--- src/rtl/gray_counter.sv ---
// gray_counter: up/down binary counter with registered Gray output, binary/Gray parallel load and wrap flag
//   clk              rising-edge clock
//   rst_n            asynchronous active-low reset; clears b_o, g_o and wrap_o
//   en_i             count enable, one step per cycle
//   up_i             direction, 1 = increment, 0 = decrement (sampled only with en_i)
//   load_i           parallel load strobe, overrides en_i
//   load_is_gray_i   1 = load_val_i is Gray coded, 0 = binary
//   load_val_i       value to load
//   b_o              registered binary count
//   g_o              registered Gray count, always b_o ^ (b_o >> 1)
//   wrap_o           one-cycle pulse after a step taken at a limit (wrapped or blocked)
module gray_counter #(
    parameter int WIDTH    = 4,
    parameter bit SATURATE = 1'b0
) (
    input  logic             clk,
    input  logic             rst_n,
    input  logic             en_i,
    input  logic             up_i,
    input  logic             load_i,
    input  logic             load_is_gray_i,
    input  logic [WIDTH-1:0] load_val_i,
    output logic [WIDTH-1:0] b_o,
    output logic [WIDTH-1:0] g_o,
    output logic             wrap_o
);
    logic [WIDTH-1:0] b_q, b_d, g_q, g_d, load_bin, step;
    logic             wrap_q, wrap_d, at_lim;

    // Gray to binary: each binary bit is the XOR of all Gray bits at or above it
    always_comb begin
        load_bin = '0;
        for (int i = 0; i < WIDTH; i++) load_bin[i] = ^(load_val_i >> i);
    end

    assign at_lim = up_i ? &b_q : ~|b_q;
    assign step   = up_i ? b_q + 1'b1 : b_q - 1'b1;

    // Gray is derived from the next binary value so both registers always agree;
    // a Gray load re-encodes to exactly load_val_i
    always_comb begin
        b_d    = b_q;
        wrap_d = 1'b0;
        if (load_i) begin
            b_d = load_is_gray_i ? load_bin : load_val_i;
        end else if (en_i) begin
            wrap_d = at_lim;
            b_d    = (at_lim && SATURATE) ? b_q : step;
        end
        g_d = b_d ^ (b_d >> 1);
    end

    always_ff @(posedge clk or negedge rst_n) begin
        if (!rst_n) begin
            b_q    <= '0;
            g_q    <= '0;
            wrap_q <= 1'b0;
        end else begin
            b_q    <= b_d;
            g_q    <= g_d;
            wrap_q <= wrap_d;
        end
    end

    assign b_o    = b_q;
    assign g_o    = g_q;
    assign wrap_o = wrap_q;
endmodule

--- config.mk ---
export PLATFORM = asap7
export DESIGN_NAME = gray_counter
export DESIGN_NICKNAME = d
export VERILOG_FILES = /design/src/rtl/gray_counter.sv
export SDC_FILE = /design/constraint.sdc
export NUM_CORES = 1
export LEC_CHECK = 0
export ABC_AREA = 1
export BUFFER_PORTS_ARGS = -buffer_cell BUFx2_ASAP7_75t_R
export CAP_MARGIN = 25
export CORE_MARGIN = 0.75
export CORE_UTILIZATION = 50
export CORNER = TC
export CTS_CLUSTER_DIAMETER = 15
export DETAILED_ROUTE_END_ITERATION = 8
export PLACE_DENSITY_LB_ADDON = 0.12
export RECOVER_POWER = 100
export SYNTH_ARGS = -nofsm -noshare
export SYNTH_HDL_FRONTEND = slang
export SYNTH_SLANG_ARGS = --single-unit
--- constraint.sdc ---
# times in ps, capacitances in fF
create_clock -name clk -period 290 [get_ports clk]
set_clock_uncertainty 5 [all_clocks]
set_input_delay 14.5 -clock clk [delete_from_list [all_inputs] [get_ports clk]]
set_output_delay 14.5 -clock clk [all_outputs]
set_load 10 [all_outputs]
Word level (Yosys, flattened, before mapping)
Cells that the tools add are included.
{ "totals": {"output_inout_bits": 9, "regBits": 9, "inputBits": 10} }
{ "op_classes": {"reduce_logical": 7, "addsub": 2, "n_bitwise": 1, "n_mux": 7} }
{ "ops": {"columns": ["cell", "n"], "rows": [
  ["2-to-1 mux 4 bit", 4],
  ["XOR reduction 4 bit", 4],
  ["adder 4 x 1 -> 4 bit, second input constant", 1],
  ["AND reduction 4 bit", 1],
  ["OR reduction 4 bit", 1],
  ["subtractor 4 x 1 -> 4 bit, second input constant", 1],
  ["bitwise XOR 4 x 3 -> 4 bit", 1],
  ["2-to-1 mux 1 bit", 3],
  ["logical NOT 1 bit", 1]
]} }

Longest topological paths before layout
Gate-level depths: netlist (run 1).
{ "depth": {"ltp_word": 5, "ltp_mapped": 7, "mapped_depth_nobuf": 7} }

Worst setup path before layout (run 1)
No wires, ideal clock.
{ "synth_timing": {"kind": "flip-flop to flip-flop", "startpoint": "register b_q[1] (netlist: b_o[1])", "endpoint": "register g_q[1] (netlist: g_o[1])", "period_less_slack_ps": 325.7, "n_path_buf": 0, "arrival_time_ps": 295.7, "required_ps": 259.9, "setup_slack_ps": -35.7, "stages_incl_launch_ff": 8, "setup_ps": 25.1, "cell_sequence": "DFFASRHQNx1 -> INVx1 -> FAx1 -> OR2x2 -> NAND3x1 -> XOR2x2 -> AOI21x1 -> XOR2x1"} }
{ "synth_via": {"elab_chain_len": 5} }
{ "synth_lines": {"columns": ["element", "line_no", "rtl"], "rows": [
  ["from (decl)", "27", "logic [WIDTH-1:0] b_q, b_d, g_q, g_d, load_bin, step;"],
  ["from (signal assigned)", "55", "b_q <= '0;"],
  ["from (signal assigned)", "59", "b_q <= b_d;"],
  ["subtractor 4 x 1 -> 4 bit or adder 4 x 1 -> 4 bit (tied branches)", "37", "assign step = up_i ? b_q + 1'b1 : b_q - 1'b1;"],
  ["2-to-1 mux 4 bit *", "37", null],
  ["2-to-1 mux 4 bit *", "46", "end else if (en_i) begin"],
  ["2-to-1 mux 4 bit *", "44", "if (load_i) begin"],
  ["via b_d[2]", "27", null],
  ["bitwise XOR 4 x 3 -> 4 bit *", "50", "g_d = b_d ^ (b_d >> 1);"],
  ["via g_d[1]", "27", null],
  ["to (signal assigned)", "60", "g_q <= g_d;"],
  ["to (decl)", "27", null]
]} }
Mark *: on every way through the listed nets, which the timed path passes. The rest lies on a longest branch.

Final worst setup path (run 1)
{ "layout_timing": {"startpoint": "register b_q[0] (netlist: b_o[0])", "endpoint": "register g_q[1] (netlist: g_o[1])"} }
Same word-level chain as after synthesis.

==> metrics.txt, run 1 <==
# TYPE chip_impl_metric gauge
chip_impl_info{name="run_status",value="completed"} 1
chip_impl_metric{name="cts_hold_buf",unit=""} 4
chip_impl_metric{name="num-nets-final",unit=""} 107
chip_impl_metric{name="hpwl",unit="um"} 119
chip_impl_metric{name="synth.top_cell.area_share",unit="%"} 34.7
chip_impl_metric{name="max_cap_violations",unit=""} 0
chip_impl_info{name="holdCritPathClass",value="input pin to flop"} 1
chip_impl_metric{name="crit_arrival",unit="ps"} 283
chip_impl_metric{name="fin_ws",unit="ps"} 19.9
chip_impl_metric{name="num_vias",unit=""} 588
chip_impl_info{name="most_common_cell_after_layout_fill_and_taps_aside",value="BUFx2_ASAP7_75t_R"} 1
chip_impl_metric{name="die_w",unit="um"} 5.68
chip_impl_metric{name="timing.max_slew.rel_slack",unit="%"} 81.5
chip_impl_metric{name="ys_seq_elements",unit=""} 8
chip_impl_metric{name="compound_gate_fraction_of_synth_area",unit="%"} 14.0
chip_impl_metric{name="grt_pass1_wl",unit="um"} 229
chip_impl_metric{name="intPower",unit="uW"} 73.7
chip_impl_metric{name="setup_tns",unit="ps"} 0
chip_impl_metric{name="p_leak",unit="nW"} 7.35
chip_impl_metric{name="port-buffer-count",unit=""} 18
chip_impl_metric{name="max_freq",unit="MHz"} 3700
chip_impl_metric{name="numCtsBuffers",unit=""} 3
chip_impl_metric{name="cts.repair_timing.setup_buffer_count",unit=""} 0
chip_impl_metric{name="design.core.area",unit="um^2"} 16.8
chip_impl_metric{name="post_synth_and_or_nand_nor_area_fraction",unit="%"} 24.4
chip_impl_metric{name="htree_levels",unit=""} 1
chip_impl_metric{name="drtAntennaViolNets",unit=""} 0
chip_impl_metric{name="fp.dieArea",unit="um^2"} 32.3
chip_impl_info{name="synthDominantAreaCellType",value="DFFASRHQNx1_ASAP7_75t_R"} 1
chip_impl_metric{name="drt_drc_violations_left",unit=""} 0
chip_impl_metric{name="antenna_cells",unit=""} 0
chip_impl_info{name="mostFrequentLayoutCells",value="BUFx2_ASAP7_75t_R, INVx1_ASAP7_75t_R, NAND2x1_ASAP7_75t_R, DFFASRHQNx1_ASAP7_75t_R, TIEHIx1_ASAP7_75t_R"} 1
chip_impl_metric{name="power.switching_fraction",unit="%"} 48.1
chip_impl_metric{name="holdWs",unit="ps"} 0.216
chip_impl_metric{name="synth_xor_area_share",unit="%"} 15.7
chip_impl_metric{name="synth.cell_area",unit="um^2"} 8.73
chip_impl_metric{name="flow.area_growth_from_synthesis",unit="%"} 33.9
chip_impl_metric{name="grt_start_max_net_pins",unit=""} 9
chip_impl_metric{name="clock_latency",unit="ps"} 37
chip_impl_metric{name="final_layout_size_suffix_gt1_share",unit="%"} 43.6
chip_impl_metric{name="placementRows",unit=""} 15
chip_impl_metric{name="synth-seq-area-share",unit="%"} 34.7
chip_impl_info{name="ys_top_cells_by_area",value="DFFASRHQNx1_ASAP7_75t_R, XOR2x1_ASAP7_75t_R, AOI21x1_ASAP7_75t_R, NAND2x1_ASAP7_75t_R, INVx1_ASAP7_75t_R"} 1
chip_impl_metric{name="worstMarginPinSlew",unit="ps"} 59.3
chip_impl_info{name="end_kind",value="flop"} 1
chip_impl_info{name="cts_tree",value="done"} 1
chip_impl_metric{name="vias_per_cell",unit=""} 4.74
chip_impl_metric{name="postLayoutCoreUtil",unit="%"} 69.4
chip_impl_metric{name="grt_pass1_vias",unit=""} 617
chip_impl_metric{name="clkTransAtPathRegs",unit="ps"} 15
chip_impl_metric{name="timing.critical_path.fanout_max",unit=""} 3
chip_impl_metric{name="dr.pass1.iters",unit=""} 2
chip_impl_metric{name="finalWeightedCongestion",unit=""} 0.494
chip_impl_metric{name="synth-adder-area-share",unit="%"} 2.34
chip_impl_metric{name="fillers",unit=""} 96
chip_impl_metric{name="setup_viol",unit=""} 0
chip_impl_metric{name="io-pin-count",unit=""} 19
chip_impl_metric{name="fin_crit_sh",unit="%"} 93.1
chip_impl_metric{name="average_footprint_of_a_synthesized_cell",unit="um^2"} 0.141
chip_impl_info{name="unrepaired_setup_endpoints_after_global_routing",value="no"} 1
chip_impl_metric{name="power.share.clock",unit="%"} 14.9
chip_impl_metric{name="power-per-cell-area",unit="nW/um^2"} 12200
chip_impl_metric{name="cp_data_required_time",unit="ps"} 303
chip_impl_info{name="cts-root-buf",value="BUFx2_ASAP7_75t_R"} 1
chip_impl_metric{name="cts.path.max_buffers",unit=""} 2
chip_impl_metric{name="timing_max_transition_violations_final",unit=""} 0
chip_impl_info{name="timing.setup.critical_path_class",value="flop to flop"} 1
chip_impl_metric{name="pre_cts_ws",unit="ps"} 16.1
chip_impl_metric{name="period_needed",unit="ps"} 270
chip_impl_info{name="synth_comb_area_leader",value="simple AND/OR/NAND/NOR gates"} 1
chip_impl_metric{name="wl",unit="um"} 136
chip_impl_metric{name="grt.overflow.total",unit=""} 0
chip_impl_metric{name="synth_cells",unit=""} 62
chip_impl_metric{name="initial_utilization",unit="%"} 51.9
chip_impl_metric{name="part_of_the_total_power_dissipated_in_sequential_elements",unit="%"} 29.9
chip_impl_metric{name="drt-wirelength-per-cell",unit="um"} 1.10
chip_impl_metric{name="die-height",unit="um"} 5.68
chip_impl_metric{name="drt_iter0_markers",unit=""} 3
chip_impl_metric{name="power_switching",unit="uW"} 68.4
chip_impl_metric{name="cts-resized-gates",unit=""} 0
chip_impl_metric{name="comb_power_share",unit="%"} 55.2
chip_impl_info{name="setup.worst_path.start_class",value="flop"} 1
chip_impl_metric{name="gr-usage-all-layers",unit="%"} 5.99
chip_impl_metric{name="timing_hold_violations_final",unit=""} 0
chip_impl_metric{name="clock_sinks",unit=""} 8
chip_impl_metric{name="synth_cell_types",unit=""} 24
chip_impl_metric{name="ir_drop",unit="V"} 0.00289
chip_impl_metric{name="synth_warn",unit=""} 1
-- per-stage QoR --
stage	cells	power, mW	cell area, um^2
2_1_floorplan	69	0.106	9.07
3_3_place_gp	117	0.121	11.3
3_5_place_dp	117	0.122	11.3
4_1_cts	124	0.144	11.8
5_1_grt	124	0.146	11.7
6_report	124	0.142	11.7
-- metal layers --
layer  routed length (um)  track usage (%)  vias to the layer above
M7                      0                0                        -
M6                      0                0                        0
M5                      6             2.57                        0
M4                      9             1.60                       13
M3                     73             13.6                       33
M2                     46             11.2                      311
M1                      -                -                      231
-- path summary, 6_finish.rpt --
path / startpoint / to / slack, ps / depth (start not counted)
min in group asynchronous: rst_n / g_o[2] / 15 / 4
max in group asynchronous: rst_n / wrap_o / 251 / 4
worst max register to register: b_o[0] / g_o[1] / 20 / 7
worst max-delay path: b_o[0] / g_o[1] / 20 / 7
worst min-delay path: load_i / b_o[1] / 0.2 / 2
worst min register to register: b_o[3] / wrap_o / 71 / 2
-- synthesized netlist by cell type --
master / count
AND2x4_ASAP7_75t_R: 1
AND2x2_ASAP7_75t_R: 2
NAND2x2_ASAP7_75t_R: 2
XOR2x2_ASAP7_75t_R: 2
AND3x1_ASAP7_75t_R: 1
OAI21x1_ASAP7_75t_R: 2
INVx4_ASAP7_75t_R: 1
BUFx2_ASAP7_75t_R: 1
INVx2_ASAP7_75t_R: 2
AO21x1_ASAP7_75t_R: 1
AOI21x1_ASAP7_75t_R: 6
NAND2x1_ASAP7_75t_R: 7
OR2x2_ASAP7_75t_R: 1
NAND3x1_ASAP7_75t_R: 1
AND4x1_ASAP7_75t_R: 1
DFFASRHQNx1_ASAP7_75t_R: 8
INVx5_ASAP7_75t_R: 1
NOR2x1_ASAP7_75t_R: 2
FAx1_ASAP7_75t_R: 1
NOR2x2_ASAP7_75t_R: 2
TIEHIx1_ASAP7_75t_R: 1
OA21x2_ASAP7_75t_R: 2
INVx1_ASAP7_75t_R: 8
XOR2x1_ASAP7_75t_R: 6
-- logic make-up after synthesis --
logic type / Yosys count
simple gates: 20
buf+inv: 13
flops: 8
fa+ha+maj: 1
compound gates: 11
xor+xnor: 8
other cells: 1
-- worst max-delay path, stage by stage (launching register included) --
cell and delay, ps:
DFFASRHQNx1_ASAP7_75t_R 80, INVx4_ASAP7_75t_R 16, FAx1_ASAP7_75t_R 23, OR2x2_ASAP7_75t_R 31
NAND3x1_ASAP7_75t_R 13, XOR2x2_ASAP7_75t_R 30, AOI21x1_ASAP7_75t_R 24, XOR2x1_ASAP7_75t_R 27
-- power by group through the flow --
| stage | clock network [mW] | registers, mW | logic, mW |
|---|---|---|---|
| finish | 0.0212 | 0.0425 | 0.0784 |
| global route | 0.0223 | 0.0429 | 0.0812 |
| CTS | 0.0211 | 0.0427 | 0.0798 |
| detailed placement | 0 | 0.0433 | 0.0787 |
| global placement | 0 | 0.0431 | 0.0784 |
| floorplan | 0 | 0.0426 | 0.0632 |
-- final cells by class --
cell class / count / area (um^2) / share of cell area, %
sequential: 8 / 3.03 / 25.9
inverter: 12 / 0.671 / 5.74
tie: 8 / 0.350 / 2.99
timing repair buffer: 23 / 1.68 / 14.3
clock buffer: 3 / 0.219 / 1.87
multi-input combinational: 40 / 4.87 / 41.6
tap: 30 / 0.875 / 7.48
-- sequential cells by signal (all words and copies together), names as in the netlist --
signal  count
g_o         3
wrap_o      1
b_o         4
Power figures use the tool's default switching activity.
==> run 2: changes to the inputs <==
--- a/config.mk
+++ b/config.mk
@@ -13,7 +13,7 @@
 export CORNER = TC
 export CTS_CLUSTER_DIAMETER = 15
 export DETAILED_ROUTE_END_ITERATION = 8
-export PLACE_DENSITY_LB_ADDON = 0.12
+export PLACE_DENSITY = 0.85
 export RECOVER_POWER = 100
 export SYNTH_ARGS = -nofsm -noshare
 export SYNTH_HDL_FRONTEND = slang
==> run 2 against run 1 <==
Against the previous run: cell area is the same; combinational power is essentially flat; via count grew 2.0%; sequential share of layout area is the same; critical path depth is the same; worst hold slack gained 1.8 ps; largest cell class unchanged; fmax grew 0.62%; sequential cell count is the same; clock-buffer cell count is the same; register-to-register slack gained 2 ps; die area is the same.
==> metrics.txt, run 2 (synthesis gave the netlist of run 1 again) <==
# TYPE chip_impl_metric gauge
chip_impl_metric{name="part_of_the_total_power_dissipated_in_sequential_elements",unit="%"} 29.7
chip_impl_metric{name="cts_hold_buf",unit=""} 4
chip_impl_metric{name="postLayoutCoreUtil",unit="%"} 69.4
chip_impl_metric{name="intPower",unit="uW"} 73.7
chip_impl_metric{name="grt.overflow.total",unit=""} 0
chip_impl_metric{name="timing_max_transition_violations_final",unit=""} 0
chip_impl_metric{name="grt_start_max_net_pins",unit=""} 9
chip_impl_metric{name="pre_cts_ws",unit="ps"} 17.7
chip_impl_metric{name="drtAntennaViolNets",unit=""} 0
chip_impl_metric{name="power.switching_fraction",unit="%"} 48.2
chip_impl_info{name="worstReg2RegEnd",value="g_o[1]"} 1
chip_impl_metric{name="design.core.area",unit="um^2"} 16.8
chip_impl_info{name="holdCritPathClass",value="input pin to flop"} 1
chip_impl_metric{name="setup_viol",unit=""} 0
chip_impl_metric{name="crit_arrival",unit="ps"} 282
chip_impl_info{name="timing.critical_path.to",value="g_o[1]"} 1
chip_impl_metric{name="timing.critical_path.fanout_max",unit=""} 4
chip_impl_metric{name="power_switching",unit="uW"} 68.5
chip_impl_info{name="path_delay_family",value="flip-flops"} 1
chip_impl_metric{name="numCtsBuffers",unit=""} 3
chip_impl_metric{name="fin_ws",unit="ps"} 21.5
chip_impl_metric{name="setup_tns",unit="ps"} 0
chip_impl_metric{name="number_of_gates_on_the_worst_path_with_buffers_counted",unit=""} 7
chip_impl_metric{name="drt-wirelength-per-cell",unit="um"} 1.15
chip_impl_metric{name="cts-resized-gates",unit=""} 0
chip_impl_metric{name="dpl.cell_count",unit=""} 117
chip_impl_metric{name="drt_drc_violations_left",unit=""} 0
chip_impl_info{name="setup.worst_path.start",value="b_o[1]"} 1
chip_impl_info{name="crit_chain",value="INVx3, FAx1, OR2x2, NAND3x1, XOR2x2, AOI21x1, XOR2x1"} 1
chip_impl_info{name="most_common_cell_after_layout_fill_and_taps_aside",value="BUFx2_ASAP7_75t_R"} 1
chip_impl_info{name="cp_slowest_cell",value="DFFASRHQNx1_ASAP7_75t_R"} 1
chip_impl_metric{name="num-nets-final",unit=""} 107
chip_impl_info{name="timing.setup.critical_path_class",value="flop to flop"} 1
chip_impl_metric{name="placementRows",unit=""} 15
chip_impl_metric{name="drt_iter0_markers",unit=""} 5
chip_impl_metric{name="die_w",unit="um"} 5.68
chip_impl_metric{name="postPlaceCellArea",unit="um^2"} 11.3
chip_impl_metric{name="grt_pass1_wl",unit="um"} 255
chip_impl_metric{name="holdWs",unit="ps"} 2.06
chip_impl_info{name="run_status",value="completed"} 1
chip_impl_metric{name="final_area",unit="um^2"} 11.7
chip_impl_metric{name="max_cap_violations",unit=""} 0
chip_impl_metric{name="hpwl",unit="um"} 126
chip_impl_info{name="cts_tree",value="done"} 1
chip_impl_info{name="unrepaired_setup_endpoints_after_global_routing",value="no"} 1
chip_impl_metric{name="gr-usage-all-layers",unit="%"} 6.70
chip_impl_info{name="cts-root-buf",value="BUFx2_ASAP7_75t_R"} 1
chip_impl_metric{name="clkTransAtPathRegs",unit="ps"} 16
chip_impl_metric{name="finalWeightedCongestion",unit=""} 0.570
chip_impl_metric{name="port-buffer-count",unit=""} 18
chip_impl_metric{name="num_vias",unit=""} 600
chip_impl_metric{name="max_freq",unit="MHz"} 3720
chip_impl_metric{name="cts.path.max_buffers",unit=""} 2
chip_impl_metric{name="die-height",unit="um"} 5.68
chip_impl_metric{name="period_needed",unit="ps"} 268
chip_impl_metric{name="p_leak",unit="nW"} 7.35
chip_impl_metric{name="largest_register_ff_count",unit=""} 4
chip_impl_metric{name="fin_crit_sh",unit="%"} 92.6
chip_impl_metric{name="final_layout_size_suffix_gt1_share",unit="%"} 43.6
chip_impl_metric{name="timing.max_slew.rel_slack",unit="%"} 82.7
chip_impl_metric{name="wl",unit="um"} 143
chip_impl_metric{name="cts.repair_timing.setup_buffer_count",unit=""} 0
chip_impl_metric{name="antenna_cells",unit=""} 0
chip_impl_metric{name="power-per-cell-area",unit="nW/um^2"} 12200
chip_impl_metric{name="dr.pass1.iters",unit=""} 2
chip_impl_metric{name="critical_path.n_buffers_inverters",unit=""} 1
chip_impl_metric{name="fillers",unit=""} 107
chip_impl_metric{name="flow.area_growth_from_synthesis",unit="%"} 33.9
chip_impl_metric{name="io-pin-count",unit=""} 19
chip_impl_metric{name="htree_levels",unit=""} 1
chip_impl_metric{name="cp_data_required_time",unit="ps"} 303
chip_impl_metric{name="fp.dieArea",unit="um^2"} 32.3
chip_impl_metric{name="vias_per_cell",unit=""} 4.84
chip_impl_info{name="mostFrequentLayoutCells",value="BUFx2_ASAP7_75t_R, INVx1_ASAP7_75t_R, NAND2x1_ASAP7_75t_R, DFFASRHQNx1_ASAP7_75t_R, TIEHIx1_ASAP7_75t_R"} 1
chip_impl_metric{name="layout.cells.non_filler",unit=""} 124
chip_impl_metric{name="ir_drop",unit="V"} 0.00381
chip_impl_info{name="rr_startpoint",value="b_o[1]"} 1
chip_impl_metric{name="comb_power_share",unit="%"} 55.3
chip_impl_metric{name="initial_utilization",unit="%"} 51.9
chip_impl_metric{name="power.share.clock",unit="%"} 15.0
chip_impl_metric{name="grt_pass1_vias",unit=""} 615
chip_impl_metric{name="r2r.worst_path.cells",unit=""} 7
chip_impl_info{name="end_kind",value="flop"} 1
chip_impl_info{name="setup.worst_path.start_class",value="flop"} 1
chip_impl_metric{name="worstMarginPinSlew",unit="ps"} 55.2
chip_impl_metric{name="clock_latency",unit="ps"} 37
chip_impl_metric{name="clock_sinks",unit=""} 8
chip_impl_metric{name="r2r_slack",unit="ps"} 22
chip_impl_metric{name="totalPowerFinal",unit="uW"} 142
chip_impl_metric{name="biggest_cell_delay_along_the_critical_path",unit="ps"} 77
chip_impl_metric{name="timing_hold_violations_final",unit=""} 0
run 2: layout make-up:
class	instances	area, um^2	share of cell area [%]
Multi-Input combinational cell	40	4.87	41.6
Sequential cell	8	3.03	25.9
Timing Repair Buffer	23	1.68	14.3
Tap cell	30	0.875	7.48
Inverter	12	0.671	5.74
Tie cell	8	0.350	2.99
Clock buffer	3	0.219	1.87
run 2: worst min path at each step:
stage                      start  endpoint  slack (ps)  cells after the start
after floorplan            rst_n    b_o[0]         -12                      0
after global placement     rst_n    wrap_o          10                      1
after detailed placement   rst_n    g_o[1]          11                      1
after CTS                 load_i    b_o[1]           2                      2
after global routing      load_i    b_o[1]           2                      2
final                     load_i    b_o[1]           2                      2
run 2: worst register-to-register path: stages, from the launching register on:
cell                     delay, ps
DFFASRHQNx1_ASAP7_75t_R         77
INVx3_ASAP7_75t_R               17
FAx1_ASAP7_75t_R                25
OR2x2_ASAP7_75t_R               32
NAND3x1_ASAP7_75t_R             13
XOR2x2_ASAP7_75t_R              30
AOI21x1_ASAP7_75t_R             24
XOR2x1_ASAP7_75t_R              27
run 2: power groups by stage:
stage	sequential, mW	combinational, mW	clock [mW]
6_report	0.0423	0.0786	0.0214
5_1_grt	0.0427	0.0816	0.0233
4_1_cts	0.0424	0.0799	0.0216
3_5_place_dp	0.0431	0.0788	0
3_3_place_gp	0.0430	0.0782	0
2_1_floorplan	0.0426	0.0632	0
run 2: metal layers:
layer | vias to the layer above | routed length [um] | GRT usage, %
M4 | 12 | 10 | 1.45
M5 | 0 | 9 | 3.78
M7 | - | 0 | 0
M3 | 41 | 74 | 14.0
M2 | 317 | 48 | 13.6
M1 | 230 | - | -
M6 | 0 | 0 | 0
==> run 3: changes to the inputs <==
--- a/config.mk
+++ b/config.mk
@@ -9,11 +9,11 @@
 export BUFFER_PORTS_ARGS = -buffer_cell BUFx2_ASAP7_75t_R
 export CAP_MARGIN = 25
 export CORE_MARGIN = 0.75
-export CORE_UTILIZATION = 50
+export CORE_UTILIZATION = 35
 export CORNER = TC
 export CTS_CLUSTER_DIAMETER = 15
 export DETAILED_ROUTE_END_ITERATION = 8
-export PLACE_DENSITY = 0.85
+export PLACE_DENSITY = 0.66
 export RECOVER_POWER = 100
 export SYNTH_ARGS = -nofsm -noshare
 export SYNTH_HDL_FRONTEND = slang
==> run 3 against run 2 <==
Against the previous run: global-route usage is 2.3 points lower; final cell count up 4.8%; highest routed layer unchanged; wire length is 10% lower; core utilization decreased by 20 points; register-to-register slack is essentially flat; largest power group unchanged.
==> metrics.txt, run 3 (synthesis gave the netlist of run 1 again) <==
# TYPE chip_impl_metric gauge
chip_impl_info{name="run_status",value="completed"} 1
chip_impl_metric{name="port-buffer-count",unit=""} 18
chip_impl_metric{name="m3WireLength",unit="um"} 67
chip_impl_metric{name="die-height",unit="um"} 6.50
chip_impl_metric{name="holdWs",unit="ps"} 1.61
chip_impl_metric{name="grt_start_max_net_pins",unit=""} 9
chip_impl_metric{name="cts_hold_buf",unit=""} 4
chip_impl_info{name="setup.worst_path.start_class",value="flop"} 1
chip_impl_metric{name="drtAntennaViolNets",unit=""} 0
chip_impl_metric{name="final_layout_size_suffix_gt1_share",unit="%"} 43.6
chip_impl_metric{name="num-nets-final",unit=""} 107
chip_impl_metric{name="initial_utilization",unit="%"} 36.2
chip_impl_metric{name="cts.path.max_buffers",unit=""} 2
chip_impl_metric{name="period_needed",unit="ps"} 269
chip_impl_metric{name="m2_length",unit="um"} 42
chip_impl_info{name="most_common_cell_after_layout_fill_and_taps_aside",value="BUFx2_ASAP7_75t_R"} 1
chip_impl_metric{name="antenna_cells",unit=""} 0
chip_impl_info{name="mostFrequentLayoutCells",value="BUFx2_ASAP7_75t_R, INVx1_ASAP7_75t_R, NAND2x1_ASAP7_75t_R, DFFASRHQNx1_ASAP7_75t_R, TIEHIx1_ASAP7_75t_R"} 1
chip_impl_metric{name="fillers",unit=""} 148
chip_impl_metric{name="numCtsBuffers",unit=""} 3
chip_impl_metric{name="fp.dieArea",unit="um^2"} 42.2
chip_impl_info{name="unrepaired_setup_endpoints_after_global_routing",value="no"} 1
chip_impl_info{name="end_kind",value="flop"} 1
chip_impl_metric{name="die_w",unit="um"} 6.50
chip_impl_metric{name="clock_sinks",unit=""} 8
chip_impl_metric{name="grt.overflow.total",unit=""} 0
chip_impl_metric{name="setup_viol",unit=""} 0
chip_impl_metric{name="wl",unit="um"} 128
chip_impl_metric{name="ir_drop",unit="V"} 0.00520
chip_impl_metric{name="drt_iter0_markers",unit=""} 6
chip_impl_metric{name="finalWeightedCongestion",unit=""} 0.490
chip_impl_metric{name="timing_max_transition_violations_final",unit=""} 0
chip_impl_metric{name="gr-usage-all-layers",unit="%"} 4.44
chip_impl_metric{name="max_cap_violations",unit=""} 0
chip_impl_metric{name="fin_crit_sh",unit="%"} 92.7
chip_impl_metric{name="flow.area_growth_from_synthesis",unit="%"} 35.9
chip_impl_metric{name="num_vias",unit=""} 587
chip_impl_metric{name="largest_register_ff_count",unit=""} 4
chip_impl_metric{name="timing_hold_violations_final",unit=""} 0
chip_impl_metric{name="max_freq",unit="MHz"} 3720
chip_impl_info{name="cts_tree",value="done"} 1
chip_impl_info{name="cts-root-buf",value="BUFx2_ASAP7_75t_R"} 1
chip_impl_metric{name="setup_tns",unit="ps"} 0
chip_impl_metric{name="io-pin-count",unit=""} 19
chip_impl_metric{name="grt_pass1_vias",unit=""} 594
chip_impl_metric{name="timing.critical_path.fanout_max",unit=""} 3
chip_impl_metric{name="routed-wl-m4",unit="um"} 11
chip_impl_metric{name="power-per-cell-area",unit="nW/um^2"} 11900
chip_impl_metric{name="postLayoutCoreUtil",unit="%"} 49.2
chip_impl_metric{name="dr.pass1.iters",unit=""} 2
chip_impl_info{name="holdCritPathClass",value="input pin to flop"} 1
chip_impl_metric{name="clock_latency",unit="ps"} 37
chip_impl_metric{name="drt_drc_violations_left",unit=""} 0
chip_impl_metric{name="cts-resized-gates",unit=""} 0
chip_impl_metric{name="grt_pass1_wl",unit="um"} 239
chip_impl_metric{name="design.core.area",unit="um^2"} 24.1
chip_impl_metric{name="crit_arrival",unit="ps"} 282
chip_impl_metric{name="placementRows",unit=""} 18
chip_impl_metric{name="drt-wirelength-per-cell",unit="um"} 0.985
chip_impl_metric{name="worstMarginPinSlew",unit="ps"} 58.9
chip_impl_metric{name="timing.max_slew.rel_slack",unit="%"} 81.6
chip_impl_metric{name="vias_per_cell",unit=""} 4.52
chip_impl_metric{name="clkTransAtPathRegs",unit="ps"} 15
chip_impl_info{name="timing.setup.critical_path_class",value="flop to flop"} 1
chip_impl_metric{name="cts.repair_timing.setup_buffer_count",unit=""} 0
chip_impl_metric{name="p_leak",unit="nW"} 7.35
chip_impl_metric{name="hpwl",unit="um"} 119
chip_impl_metric{name="cp_data_required_time",unit="ps"} 303
chip_impl_metric{name="htree_levels",unit=""} 1
## run 3: cell counts in the layout (fill, tap and decap cells not counted)
Identical to the previous run, type by type.
## run 3: area by class of cell
type                       count  area, um^2  area share, %
timing repair buffer          23        1.68           14.1
tie                            8       0.350           2.95
clock buffer                   3       0.219           1.84
sequential                     8        3.03           25.6
tap                           36        1.05           8.85
multi-input combinational     40        4.87           41.0
inverter                      12       0.671           5.65
## run 3: critical path: stages (launching register included)
cell and delay, ps:
DFFASRHQNx1_ASAP7_75t_R 80, INVx4_ASAP7_75t_R 16, FAx1_ASAP7_75t_R 23, OR2x2_ASAP7_75t_R 31, NAND3x1_ASAP7_75t_R 13, XOR2x2_ASAP7_75t_R 30
AOI21x1_ASAP7_75t_R 24, XOR2x1_ASAP7_75t_R 28
## run 3: worst paths after layout
check,startpoint,end,slack (ps),depth (start not counted)
max,b_o[0],g_o[1],21,7
min,load_i,b_o[1],2,2
max reg2reg,b_o[0],g_o[1],21,7
min reg2reg,b_o[3],wrap_o,72,2
max in group asynchronous,rst_n,g_o[2],251,4
min in group asynchronous,rst_n,b_o[3],14,4
## run 3: stage by stage
stage          instances  total power [mW]  cell area [um^2]  setup WS, ps
3_5_place_dp         123             0.122              11.4          15.8
2_1_floorplan         69             0.106              9.07          2.12
3_3_place_gp         123             0.122              11.4          17.9
6_report             130             0.141              11.9          21.0
5_1_grt              130             0.147              11.9          12.4
4_1_cts              130             0.143              12.0          19.5
## run 3: power breakdown
group	switching, mW	internal [mW]
combinational	0.0522	0.0259
sequential	0.00507	0.0372
clock	0.0102	0.0106
total	0.0675	0.0737
## run 3: per-layer routing
metal	track usage, %	vias to the layer above	share of wire, %
M1	-	230	-
M2	8.76	315	33
M3	9.10	31	52
M4	1.41	11	8.6
M5	2.51	0	4.7
M6	0	0	0
M7	0	-	0
